File: src/rtl/keyboard_pkg.sv
// Shared constants, state encoding and ASCII decode for the keyboard serial link.
// Both the transmitter and receiver sides import this package.
package keyboard_pkg;

    localparam logic [7:0] ASCII_0 = 8'h30;
    localparam logic [7:0] ASCII_9 = 8'h39;
    localparam logic [7:0] ASCII_U = 8'h75;
    localparam logic [3:0] CODE_U  = 4'hF;

    typedef enum logic [2:0] {
        IDLE  = 3'd0,
        START = 3'd1,
        DATA  = 3'd2,
        STOP  = 3'd3,
        DONE  = 3'd4,
        BREAK = 3'd5
    } rx_state_t;

    // Returns {hit, code}; hit is low for any byte outside the table.
    function automatic logic [4:0] ascii_to_code(input logic [7:0] ch);
        logic [4:0] result;
        result = 5'h00;
        if ((ch >= ASCII_0) && (ch <= ASCII_9)) begin
            result = {1'b1, ch[3:0]};
        end else if (ch == ASCII_U) begin
            result = {1'b1, CODE_U};
        end else begin
            result = 5'h00;
        end
        return result;
    endfunction

endpackage

File: src/rtl/keyboard_rx_if.sv
// Serial line in, decoded switch code and strobes out.
// The master side drives the line; the slave side is the receiver.
interface keyboard_rx_if;
    logic       rx;
    logic [3:0] code;
    logic       code_valid;
    logic       unknown;
    logic       frame_err;

    modport master (output rx, input code, code_valid, unknown, frame_err);
    modport slave  (input rx, output code, code_valid, unknown, frame_err);
endinterface

File: src/rtl/keyboard_rx_cereal_rx.sv
// 8N1 UART deserialiser: input synchroniser, bit-timing FSM and shift register.
// byte_valid is a combinational strobe on the good stop sample so the decoded code can register on the same edge.
module cereal_rx
    import keyboard_pkg::*;
#(
    parameter int CLKS_PER_BIT = 868,
    parameter int SYNC_STAGES  = 2
) (
    input  logic       sysclk,
    input  logic       rst,
    input  logic       rx,
    output logic [7:0] rx_byte,
    output logic       byte_valid,
    output logic       frame_err
);

    localparam int CNT_W = $clog2(CLKS_PER_BIT);
    localparam logic [CNT_W-1:0] BAUD_MAX  = CNT_W'(CLKS_PER_BIT - 1);
    localparam logic [CNT_W-1:0] BAUD_HALF = CNT_W'(CLKS_PER_BIT / 2);
    localparam logic [CNT_W-1:0] BAUD_ONE  = CNT_W'(1);

    logic [SYNC_STAGES-1:0] sync_r;
    logic                   rxs_s;
    rx_state_t              state_r;
    logic [CNT_W-1:0]       baud_cnt_r;
    logic [2:0]             bit_cnt_r;
    logic [7:0]             shift_r;
    logic                   frame_err_r;

    assign rxs_s      = sync_r[SYNC_STAGES-1];
    assign rx_byte    = shift_r;
    assign frame_err  = frame_err_r;
    assign byte_valid = (state_r == STOP) && (baud_cnt_r == BAUD_MAX) && rxs_s;

    // Synchroniser, frame FSM, baud/bit counters and data shift register.
    always_ff @(posedge sysclk) begin
        if (rst) begin
            sync_r      <= '1;
            state_r     <= IDLE;
            baud_cnt_r  <= '0;
            bit_cnt_r   <= 3'd0;
            shift_r     <= 8'h00;
            frame_err_r <= 1'b0;
        end else begin
            sync_r      <= {sync_r[SYNC_STAGES-2:0], rx};
            frame_err_r <= 1'b0;
            case (state_r)
                IDLE: begin
                    baud_cnt_r <= '0;
                    if (!rxs_s) begin
                        bit_cnt_r <= 3'd0;
                        state_r   <= START;
                    end
                end
                START: begin
                    if (baud_cnt_r == BAUD_HALF) begin
                        baud_cnt_r <= '0;
                        // A start bit that is gone by mid-bit was a glitch.
                        state_r    <= rxs_s ? IDLE : DATA;
                    end else begin
                        baud_cnt_r <= baud_cnt_r + BAUD_ONE;
                    end
                end
                DATA: begin
                    if (baud_cnt_r == BAUD_MAX) begin
                        baud_cnt_r <= '0;
                        shift_r    <= {rxs_s, shift_r[7:1]};
                        if (bit_cnt_r == 3'd7) begin
                            bit_cnt_r <= 3'd0;
                            state_r   <= STOP;
                        end else begin
                            bit_cnt_r <= bit_cnt_r + 3'd1;
                        end
                    end else begin
                        baud_cnt_r <= baud_cnt_r + BAUD_ONE;
                    end
                end
                STOP: begin
                    if (baud_cnt_r == BAUD_MAX) begin
                        baud_cnt_r <= '0;
                        if (rxs_s) begin
                            state_r <= DONE;
                        end else begin
                            frame_err_r <= 1'b1;
                            state_r     <= BREAK;
                        end
                    end else begin
                        baud_cnt_r <= baud_cnt_r + BAUD_ONE;
                    end
                end
                DONE: begin
                    state_r <= IDLE;
                end
                BREAK: begin
                    // Hold here until the line recovers so a stuck-low line reports once.
                    if (rxs_s) begin
                        state_r <= IDLE;
                    end
                end
                default: begin
                    state_r <= IDLE;
                end
            endcase
        end
    end

endmodule

File: src/rtl/keyboard_rx.sv
// Keyboard link receiver: deserialises frames and decodes ASCII back to 4-bit switch codes.
// code holds the last good decode; code_valid/unknown/frame_err are single-cycle strobes.
module keyboard_rx
    import keyboard_pkg::*;
#(
    parameter int CLKS_PER_BIT = 868,
    parameter int SYNC_STAGES  = 2
) (
    input  logic          sysclk,
    input  logic          rst,
    keyboard_rx_if.slave  bus
);

    logic [7:0] rx_byte_s;
    logic       byte_valid_s;
    logic       frame_err_s;
    logic [4:0] dec_s;
    logic [3:0] code_r;
    logic       code_valid_r;
    logic       unknown_r;

    cereal_rx #(
        .CLKS_PER_BIT (CLKS_PER_BIT),
        .SYNC_STAGES  (SYNC_STAGES)
    ) u_cereal_rx (
        .sysclk     (sysclk),
        .rst        (rst),
        .rx         (bus.rx),
        .rx_byte    (rx_byte_s),
        .byte_valid (byte_valid_s),
        .frame_err  (frame_err_s)
    );

    assign dec_s = ascii_to_code(rx_byte_s);

    // Register the decoded code and its strobes on the good stop sample.
    always_ff @(posedge sysclk) begin
        if (rst) begin
            code_r       <= 4'h0;
            code_valid_r <= 1'b0;
            unknown_r    <= 1'b0;
        end else begin
            code_valid_r <= 1'b0;
            unknown_r    <= 1'b0;
            if (byte_valid_s) begin
                if (dec_s[4]) begin
                    code_r       <= dec_s[3:0];
                    code_valid_r <= 1'b1;
                end else begin
                    unknown_r <= 1'b1;
                end
            end
        end
    end

    assign bus.code       = code_r;
    assign bus.code_valid = code_valid_r;
    assign bus.unknown    = unknown_r;
    assign bus.frame_err  = frame_err_s;

endmodule
File: src/flat_wrapper.sv
// flat-port wrapper written by rule: the top's interface ports become plain ports
module keyboard_rx_flat import keyboard_pkg::*;
#(
    parameter int CLKS_PER_BIT = 868,
    parameter int SYNC_STAGES  = 2
)
  (sysclk, rst, bus_rx, bus_code, bus_code_valid, bus_unknown, bus_frame_err);
  keyboard_rx_if bus_i ();
  input  logic sysclk;
  input  logic rst;
  input wire logic [$bits(bus_i.rx)-1:0] bus_rx;
  output wire logic [$bits(bus_i.code)-1:0] bus_code;
  output wire logic [$bits(bus_i.code_valid)-1:0] bus_code_valid;
  output wire logic [$bits(bus_i.unknown)-1:0] bus_unknown;
  output wire logic [$bits(bus_i.frame_err)-1:0] bus_frame_err;
  assign bus_i.rx = bus_rx;
  assign bus_code = bus_i.code;
  assign bus_code_valid = bus_i.code_valid;
  assign bus_unknown = bus_i.unknown;
  assign bus_frame_err = bus_i.frame_err;
  keyboard_rx #(.CLKS_PER_BIT(CLKS_PER_BIT), .SYNC_STAGES(SYNC_STAGES)) u_core (.sysclk(sysclk), .rst(rst), .bus(bus_i));
endmodule
File: config.mk
export PLATFORM = asap7
export DESIGN_NAME = keyboard_rx_flat
export DESIGN_NICKNAME = d
export VERILOG_FILES = /design/src/rtl/keyboard_pkg.sv /design/src/rtl/keyboard_rx_if.sv /design/src/rtl/keyboard_rx_cereal_rx.sv /design/src/rtl/keyboard_rx.sv /design/src/flat_wrapper.sv
export SDC_FILE = /design/constraint.sdc
export NUM_CORES = 1
export LEC_CHECK = 0
export ABC_AREA = 1
export BUFFER_PORTS_ARGS = -buffer_cell BUFx2_ASAP7_75t_R
export CAP_MARGIN = 5
export CORE_MARGIN = 0.75
export CORE_UTILIZATION = 45
export CORNER = WC
export DETAILED_ROUTE_END_ITERATION = 8
export GPL_TIMING_DRIVEN = 0
export MAX_ROUTING_LAYER = M5
export PLACE_DENSITY = 0.75
export SLEW_MARGIN = 20
export SYNTH_ARGS = -nofsm -noshare
export SYNTH_HDL_FRONTEND = slang
export SYNTH_SLANG_ARGS = --single-unit
File: constraint.sdc
# times in ps, capacitances in fF
create_clock -name sysclk -period 400 [get_ports sysclk]
set_clock_uncertainty 5 [all_clocks]
set_input_delay 0 -clock sysclk [delete_from_list [all_inputs] [get_ports sysclk]]
set_output_delay 0 -clock sysclk [all_outputs]
set_load 2 [all_outputs]
==> impl_metrics.tcl, run 1 <==
set metrics [dict create \
    maxCapViolations 0 \
    place_hpwl_um 314 \
    cts-buffers-inserted 5 \
    avgViaCountPerCell 5.68 \
    cts_root_buffer "BUFx2" \
    ir_drop_uv 2040 \
    slew_viol_final 0 \
    multi_input_area_um2 16.5 \
    grt_pass1_wl_um 718 \
    diodes 0 \
    htreeDepth 2 \
    finalCritPeriodShare 0.968 \
    p_leak_nw 407 \
    cp_max_fo 10 \
    cts_sinks 33 \
    yosys_warnings 1 \
    place_ws_ps 5.73 \
    fillers 316 \
    die_area_um2 91.9 \
    clk_latency_ps 80 \
    finalSetupViolations 0 \
    m4_wirelength_um 13 \
    synth.avg_cell_area_um2 0.131 \
    reg2reg_slack_ps 13 \
    hold_violations 0 \
    core_area_um2 63.0 \
    syn_to_final_growth_pct 13.8 \
    grt-ovfl-total 0 \
    wl_m3_um 207 \
    synth_flop_cell "DFFHQNx1" \
    track_usage 0.0799 \
    worst_setup_path_end_kind "flop" \
    critPathArrivalTime_ps 440 \
    syn_area_um2 29.4 \
    portBuffers 9 \
    min-delay-path-class "in -> reg" \
    grt_pass1_vias 1725 \
    fin_crit_ps 387 \
    crit_chain "NOR2x1 -> NAND3x2 -> NOR2x2 -> NAND2x2 -> BUFx12f -> OAI21x1 -> AOI21x1" \
    rsz0062_at_grt "false" \
    holdPathEnd "u_core.bus.code_valid" \
    dr.pass1.iters 3 \
    finalInstanceArea_um2 33.5 \
    reg2reg_from "u_core.u_cereal_rx.baud_cnt_r[8]" \
    hold_depth 5 \
    fmaxAchievable_ghz 2.58 \
    final_core_util 0.532 \
    synth_area_leaders "DFFHQNx1 33%, NOR2x1 8.3%, OAI21x1 7.5%, AOI21x1 7.1%, NAND3x1 6.0%" \
    cts_buffer_depth 2 \
    routed_wl_um 416 \
    power.density_mw_per_mm2 6280 \
    crit_start "u_core.u_cereal_rx.baud_cnt_r[8]" \
    die_y_um 9.59 \
    cts_tree "done" \
    fp-row-count 29 \
    ys_seq_area_frac 0.327 \
    yosys-top-cells-count "33 x DFFHQNx1, 33 x INVx1, 28 x NOR2x1" \
    status "finished clean" \
    via_count 1755 \
    drt_iter0_markers 12 \
    routabilityCongestion 0.632 \
    slew_headroom 0.701 \
    r2r_end "u_core.u_cereal_rx.rx_byte[4]" \
    finalSetupTns_ps 0 \
    synth_nets 228 \
    async_reset_ff_frac 0 \
    crit_slowest_cell "DFFHQNx1" \
    drive_gt1_frac 0.251 \
    clkSlewWorstSetupHoldPaths_ps 52 \
    hold_start "rst" \
    synth_seq_cells 33 \
    finalNetCount 253 \
    setup_slack_ps 12.9 \
    synth_top_area_frac 0.327 \
    whs_ps 21.3 \
    ff2ff_path_depth 7 \
    antenna_left 0 \
    remaining_drc_errors 0 \
    cp.required_ps 453 \
    wl_per_cell_um 1.35 \
    die_w_um 9.59 \
    cp-start-kind "flop" \
    wl_m2_um 182 \
    ctsResizeCount 0 \
    ff_latch_area_um2 9.62 \
    yosys.area.top_type "DFFHQNx1" \
    syn_inst 225 \
    initial_core_util 0.467 \
    slowest_delay_ps 112 \
    grt_max_degree 12 \
    dpl_cell_area_um2 31.8 \
    tightest_slew_ps 95.8 \
    synth.distinct_cells 30 \
    io_pins 10 \
    crit_type "reg -> reg" \
]
[state kept, by name, indices dropped and copies added (netlist names)]
| register | flops |
|---|---|
| u_core.bus.code | 4 |
| u_core.bus.code_valid | 1 |
| u_core.bus.unknown | 1 |
| u_core.u_cereal_rx.baud_cnt_r | 10 |
| u_core.u_cereal_rx.bit_cnt_r | 3 |
| u_core.u_cereal_rx.frame_err | 1 |
| u_core.u_cereal_rx.rx_byte | 8 |
| u_core.u_cereal_rx.state_r | 3 |
| u_core.u_cereal_rx.sync_r | 2 |
[routing by layer]
metal  vias to the layer above  GRT usage  share of wire
M7                           -          -              0
M3                          30      0.124           0.50
M2                         949      0.134           0.44
M6                           0          -              0
M4                          16     0.0174          0.031
M5                           0     0.0239          0.029
M1                         760          -              -
[area by class of cell]
class                      count  share of cell area
buffer                         9              0.0448
timing repair buffer          18              0.0413
clock buffer                   7              0.0274
inverter                      37              0.0527
clock inverter                 1             0.00218
sequential                    33               0.287
tap                           58              0.0505
multi-input combinational    146               0.494
[report_power, final]
| part | internal (W) | switching, W |
|---|---|---|
| Clock | 0.0000339 | 0.0000281 |
| Sequential | 0.0000819 | 0.00000277 |
| Combinational | 0.0000274 | 0.0000359 |
| Total | 0.000143 | 0.0000667 |
[per-stage QoR]
stage / total power (W) / std cells
6_report: 0.000210 / 309
5_1_grt: 0.000216 / 309
4_1_cts: 0.000211 / 307
3_5_place_dp: 0.000151 / 292
3_3_place_gp: 0.000151 / 292
2_1_floorplan: 0.000146 / 225
[placed cells by master, fill, tap and decap left out, types with 3 or more instances in the layout]
cell      Yosys  layout
BUFx6f        3       4
AOI21x1      18      18
BUFx12f       3       3
NAND3x1      11      11
AND3x1        7       7
NOR2x1       28      28
BUFx2         1      23
NAND2x1      20      20
NOR3x1        7       7
AO21x1        9       9
DFFHQNx1     33      33
OAI21x1      19      19
INVx1        33      33
NOR2x2        4       4
AND2x2        5       5
XOR2x2        6       6
[kinds of logic after synthesis]
logic type / after synthesis / share of synthesized area
DFF: 33 / 0.327
and+or+nand+nor: 91 / 0.343
buffers and inverters: 46 / 0.111
AOI/OAI and AO/OA: 49 / 0.186
xor gates and xnor gates: 6 / 0.0327
[how the worst max path moves through the flow]
stage	end	slack, ps	cells past startpoint
global placement	u_core.u_cereal_rx.rx_byte[6]	6	7
CTS	u_core.u_cereal_rx.rx_byte[4]	8	7
detailed placement	u_core.u_cereal_rx.rx_byte[6]	6	8
global route	u_core.u_cereal_rx.rx_byte[4]	1	7
floorplan	u_core.u_cereal_rx.rx_byte[6]	31	8
finish	u_core.u_cereal_rx.rx_byte[4]	13	7
[repair_timing]
item / in CTS / in global routing
setup buffers: 2 / 2
setup endpoints to repair: 2 / 4
hold buffers: 5 / 0
endpoints found under the hold margin: 15 / 0
[critical path: cells and delay by family (launching register included)]
family / cells / cell delay, ps
flops: 1 / 112
buf+inv: 1 / 44
compound gates: 2 / 36
simple gates: 4 / 164
No activity file was read; power rests on OpenSTA's default activity.
==> run 2: changes to the inputs <==
- ABC_AREA: 1 -> not set
==> run 2 against run 1 <==
  * Critical path depth shrank 1
  * Worst hold slack worse by 17 ps
  * Combinational power rose by 7.9%
  * Clock power decreased by 14%
  * Utilization increased by 2.7 points
  * Wire length shrank 6.0%
  * Global-route usage up 0.60 points
  * Non-clock buffer count increased by 18
  * Fmax fell by 2.5%
  * Via count down 0.68%
  * Sequential share of layout area is 2.8 points higher
  * Largest cell class unchanged
==> impl_metrics.tcl, run 2 <==
set metrics [dict create \
    yosys_warnings 1 \
    yosysMostFrequentCell "DFFHQNx1" \
    dpl_cell_area_um2 27.8 \
    final_core_util 0.559 \
    cts_root_buffer "BUFx2" \
    maxCapViolations 0 \
    syn_area_um2 25.6 \
    synth.distinct_cells 32 \
    largest_reg_flops 10 \
    syn_inst 200 \
    min-delay-path-class "in -> reg" \
    crit_chain "BUFx6f -> OR2x2 -> OR5x1 -> AO211x2 -> OR5x1 -> AOI21x1" \
    final_cell_mix "45 x BUFx2, 33 x DFFHQNx1, 21 x INVx1" \
    critPathArrivalTime_ps 446 \
    fin_crit_ps 397 \
    worst_setup_path_end_kind "flop" \
    fmaxAchievable_ghz 2.52 \
    cts-buffers-inserted 5 \
    setup_slack_ps 3.13 \
    tightest_slew_ps 93.1 \
    ys_seq_area_frac 0.376 \
    finalSetupViolations 0 \
    cp-start-kind "flop" \
    power.density_mw_per_mm2 6750 \
    syn_to_final_growth_pct 19.4 \
    core_area_um2 54.7 \
    final_common_cell "BUFx2" \
    hold_violations 0 \
    die_y_um 9.04 \
    place_hpwl_um 278 \
    drive_gt1_frac 0.464 \
    avgViaCountPerCell 6.03 \
    cpMostUsedCell "OR5x1" \
    synth_nets 203 \
    cp.required_ps 449 \
    die_area_um2 81.8 \
    portBuffers 9 \
    dr.pass1.iters 3 \
    via_count 1743 \
    largest_register "u_core.u_cereal_rx.baud_cnt_r" \
    htreeDepth 2 \
    antenna_left 0 \
    routabilityCongestion 0.571 \
    slew_headroom 0.709 \
    wl_per_cell_um 1.35 \
    remaining_drc_errors 0 \
    grt_max_degree 11 \
    die_w_um 9.04 \
    yosys.area.top_type "DFFHQNx1" \
    synth_area_leaders "DFFHQNx1 38%, OA211x2 5.9%, NAND2x1 5.8%, OAI21x1 5.5%, BUFx2 4.3%" \
    ir_drop_uv 1800 \
    initial_core_util 0.468 \
    clk_latency_ps 77 \
    async_reset_ff_frac 0 \
    grt_pass1_wl_um 653 \
    status "finished clean" \
    cp_max_fo 6 \
    synth_top_area_frac 0.376 \
    finalInstanceArea_um2 30.6 \
    finalSetupTns_ps 0 \
    rsz0062_at_grt "true" \
    synth_flop_cell "DFFHQNx1" \
    fp-row-count 27 \
    track_usage 0.0860 \
    synth_seq_cells 33 \
    crit_slowest_cell "DFFHQNx1" \
    finalCritPeriodShare 0.992 \
    clkSlewWorstSetupHoldPaths_ps 47 \
    cts_tree "done" \
    diodes 0 \
    grt_pass1_vias 1570 \
    cts_buffer_depth 2 \
    reg2reg_slack_ps 3 \
    place_ws_ps -10.4 \
    drt_iter0_markers 57 \
    synth.avg_cell_area_um2 0.128 \
    yosys-top-cells-count "33 x DFFHQNx1, 23 x INVx1, 17 x NAND2x1" \
    cts_sinks 33 \
    crit_type "reg -> reg" \
    slowest_delay_ps 88 \
    p_leak_nw 418 \
    routed_wl_um 391 \
    io_pins 10 \
    grt-ovfl-total 0 \
    slew_viol_final 0 \
    finalNetCount 237 \
]
==> run 2: cell types whose count changed in the layout (fill, tap and decap cells not counted), sizes merged, moves of 10 or more <==
cell   before  now
AOI21      18    1
BUF        34   53
INV        38   23
NAND3      13    2
NOR2       32    8
OA211       0   13
OR2         1   11
OR5         0   10
==> run 2: report_power, final <==
group | switching [W] | total [W] | internal [W]
combinational | 0.0000354 | 0.0000686 | 0.0000329
clock | 0.0000253 | 0.0000535 | 0.0000282
sequential | 0.00000163 | 0.0000844 | 0.0000826
total | 0.0000623 | 0.000206 | 0.000144
==> run 2: repair_timing <==
item,CTS,global route
hold endpoints to repair,16,0
resized for setup,3,7
endpoints found under the setup margin,16,13
setup buffers,2,11
pin swaps,2,7
hold buffers,5,0
==> run 2: metrics by stage <==
stage | hold WS, ps | instances | total power, W
final | 4.54 | 289 | 0.000206
after global routing | 1.78 | 289 | 0.000214
after CTS | 3.17 | 278 | 0.000201
after detailed placement | 37.1 | 263 | 0.000146
after global placement | 36.9 | 263 | 0.000146
after floorplan | 11.4 | 200 | 0.000140
==> run 2: critical path, delay by kind of cell (launching register included) <==
family	cells	cell delay, ps
AOI/OAI and AO/OA	2	68
buffers and inverters	1	36
DFF	1	88
and+or+nand+nor	3	176
==> run 2: cell type report <==
| type | instances | area, µm² |
|---|---|---|
| tap | 54 | 1.57 |
| multi-input combinational | 126 | 14.0 |
| timing repair buffer | 27 | 2.04 |
| fill | 293 | 24.1 |
| clock buffer | 8 | 0.846 |
| sequential | 33 | 9.62 |
| buffer | 18 | 1.50 |
| inverter | 23 | 1.04 |
==> run 2: metal layers <==
metal  track usage  up-vias  routed length, µm
M2           0.140      928                172
M4          0.0287        8                 26
M5          0.0251        0                  9
M7               -        -                  0
M1               -      747                  -
M3           0.129       60                183
M6               -        0                  0
==> run 2: cells by family after synthesis <==
group / synth area share
AND/OR/NAND/NOR: 0.313
buffers and inverters: 0.0945
AO/OA/AOI/OAI: 0.185
flip-flops: 0.376
XOR/XNOR: 0.0319
==> run 2: final timing paths <==
kind,start,to,depth (start not counted)
worst max register to register,u_core.u_cereal_rx.baud_cnt_r[0],u_core.u_cereal_rx.bit_cnt_r[1],6
worst min-delay path,rst,u_core.u_cereal_rx.baud_cnt_r[8],4
worst max-delay path,u_core.u_cereal_rx.baud_cnt_r[0],u_core.u_cereal_rx.bit_cnt_r[1],6
worst min register to register,u_core.u_cereal_rx.sync_r[0],u_core.u_cereal_rx.sync_r[1],1
==> run 3: changes to the inputs <==
- BUFFER_PORTS_ARGS: -buffer_cell BUFx2_ASAP7_75t_R -> not set
- DONT_BUFFER_PORTS: not set -> 1
- PLACE_DENSITY: 0.75 -> 0.73
==> run 3 against run 2 <==
  * Register-to-register slack is essentially flat
  * Non-clock buffer count rose by 3
  * Sequential power is essentially flat
  * Worst hold slack improved by 6.1 ps
  * Global-route usage grew 0.34 points
  * Clock power shrank 21%
  * Die area stayed put
  * Setup slack better by 1.1 ps
  * Critical path depth unchanged
  * Fmax is 0.27% higher
  * Sequential share of layout area hardly changed
  * Combinational power rose by 4.5%
  * Largest power group unchanged
==> impl_metrics.tcl, run 3 (synthesis gave the netlist of run 2 again) <==
set metrics [dict create \
    status "finished clean" \
    critPathBufInv 1 \
    die_w_um 9.04 \
    portBuffers 0 \
    syn_to_final_growth_pct 19.5 \
    antenna_left 0 \
    rsz0062_at_grt "true" \
    cp.required_ps 450 \
    drive_gt1_frac 0.475 \
    drt_iter0_markers 45 \
    critPathArrivalTime_ps 445 \
    clk_latency_ps 76 \
    grt_pass1_vias 1673 \
    initial_core_util 0.468 \
    largest_reg_flops 10 \
    routabilityCongestion 0.571 \
    place_hpwl_um 286 \
    via_count 1805 \
    cp_max_fo 5 \
    grt_pass1_wl_um 708 \
    fillers 282 \
    crit_slowest_cell "DFFHQNx1" \
    cts_sinks 33 \
    largest_register "u_core.u_cereal_rx.baud_cnt_r" \
    crit_chain "BUFx6f -> OR2x2 -> OR5x1 -> AO211x2 -> OR5x1 -> AOI21x1" \
    remaining_drc_errors 0 \
    routed_wl_um 422 \
    cts_tree "done" \
    ir_drop_uv 1450 \
    fin_crit_ps 396 \
    multi_input_area_um2 14.0 \
    cp-start-kind "flop" \
    crit_family "simple AND/OR/NAND/NOR gates" \
    slew_headroom 0.713 \
    io_pins 10 \
    diodes 0 \
    slowest_delay_ps 88 \
    grt_max_degree 11 \
    p_leak_nw 409 \
    worst_setup_path_end_kind "flop" \
    core_area_um2 54.7 \
    track_usage 0.0894 \
    die_y_um 9.04 \
    hold_violations 0 \
    setup_slack_ps 4.22 \
    fmaxAchievable_ghz 2.53 \
    tightest_slew_ps 91.7 \
    maxCapViolations 0 \
    final_cell_mix "47 x BUFx2, 33 x DFFHQNx1, 21 x INVx1" \
    finalCritPeriodShare 0.989 \
    avgViaCountPerCell 6.18 \
    ff_latch_area_um2 9.62 \
    place_ws_ps -9.03 \
    fp-row-count 27 \
    dr.pass1.iters 4 \
    power.density_mw_per_mm2 6470 \
    cts-buffers-inserted 5 \
    finalNetCount 240 \
    min-delay-path-class "in -> reg" \
    finalSetupTns_ps 0 \
    grt-ovfl-total 0 \
    final_common_cell "BUFx2" \
    crit_type "reg -> reg" \
    die_area_um2 81.8 \
    clkSlewWorstSetupHoldPaths_ps 50 \
    cts_buffer_depth 2 \
    wl_per_cell_um 1.45 \
    htreeDepth 2 \
    finalSetupViolations 0 \
    slew_viol_final 0 \
    cpMostUsedCell "OR5x1" \
    cts_root_buffer "BUFx2" \
]
-- run 3: power breakdown --
group | total, W | internal, W | switching, W
Combinational | 0.0000717 | 0.0000342 | 0.0000371
Sequential | 0.0000842 | 0.0000826 | 0.00000146
Clock | 0.0000422 | 0.0000162 | 0.0000259
-- run 3: worst paths after layout --
check	start	end	slack (ps)	cells after the start
min	rst	u_core.bus.code[2]	11	5
min reg2reg	u_core.u_cereal_rx.sync_r[0]	u_core.u_cereal_rx.sync_r[1]	62	1
max reg2reg	u_core.u_cereal_rx.baud_cnt_r[0]	u_core.u_cereal_rx.bit_cnt_r[1]	4	6
max	u_core.u_cereal_rx.baud_cnt_r[0]	u_core.u_cereal_rx.bit_cnt_r[1]	4	6
-- run 3: area by class of cell --
class	instances	share of cell area
clock inverter	1	0.00238
clock buffer	7	0.0181
timing repair buffer	30	0.0729
buffer	18	0.0486
inverter	23	0.0338
multi-input combinational	126	0.458
tap	54	0.0515
sequential	33	0.315
-- run 3: stage by stage --
step / power [W] / hold WS [ps] / utilization / std cells / instance area (µm²)
after global placement: 0.000146 / 11.6 / 0.497 / 254 / 27.2
after detailed placement: 0.000146 / 11.8 / 0.497 / 254 / 27.2
final: 0.000198 / 10.6 / 0.559 / 292 / 30.6
after global routing: 0.000205 / 12.1 / 0.559 / 292 / 30.6
after CTS: 0.000193 / 8.29 / 0.537 / 281 / 29.4
after floorplan: 0.000140 / 11.4 / - / 200 / 25.6
-- run 3: routing by layer --
| metal | global-route usage | wire length, µm | vias up |
|---|---|---|---|
| M7 | - | 0 | - |
| M3 | 0.138 | 209 | 80 |
| M2 | 0.157 | 175 | 958 |
| M4 | 0.0188 | 31 | 13 |
| M1 | - | - | 754 |
| M5 | 0.0186 | 6 | 0 |
| M6 | - | 0 | 0 |
-- run 3: worst min-delay path, cell delays in order --
cell and delay, ps:
BUFx2 19, BUFx2 23, BUFx2 32, OR5x1 34, OAI21x1 12
-- run 3: what timing repair did --
item                                    in CTS  in global routing
hold buffers                                13                  0
gates resized for setup                      4                  6
setup buffers                                6                 10
endpoints found under the hold margin       25                  0
gates cloned                                 0                  1
pin swaps                                    2                  4
endpoints found under the setup margin      16                 13
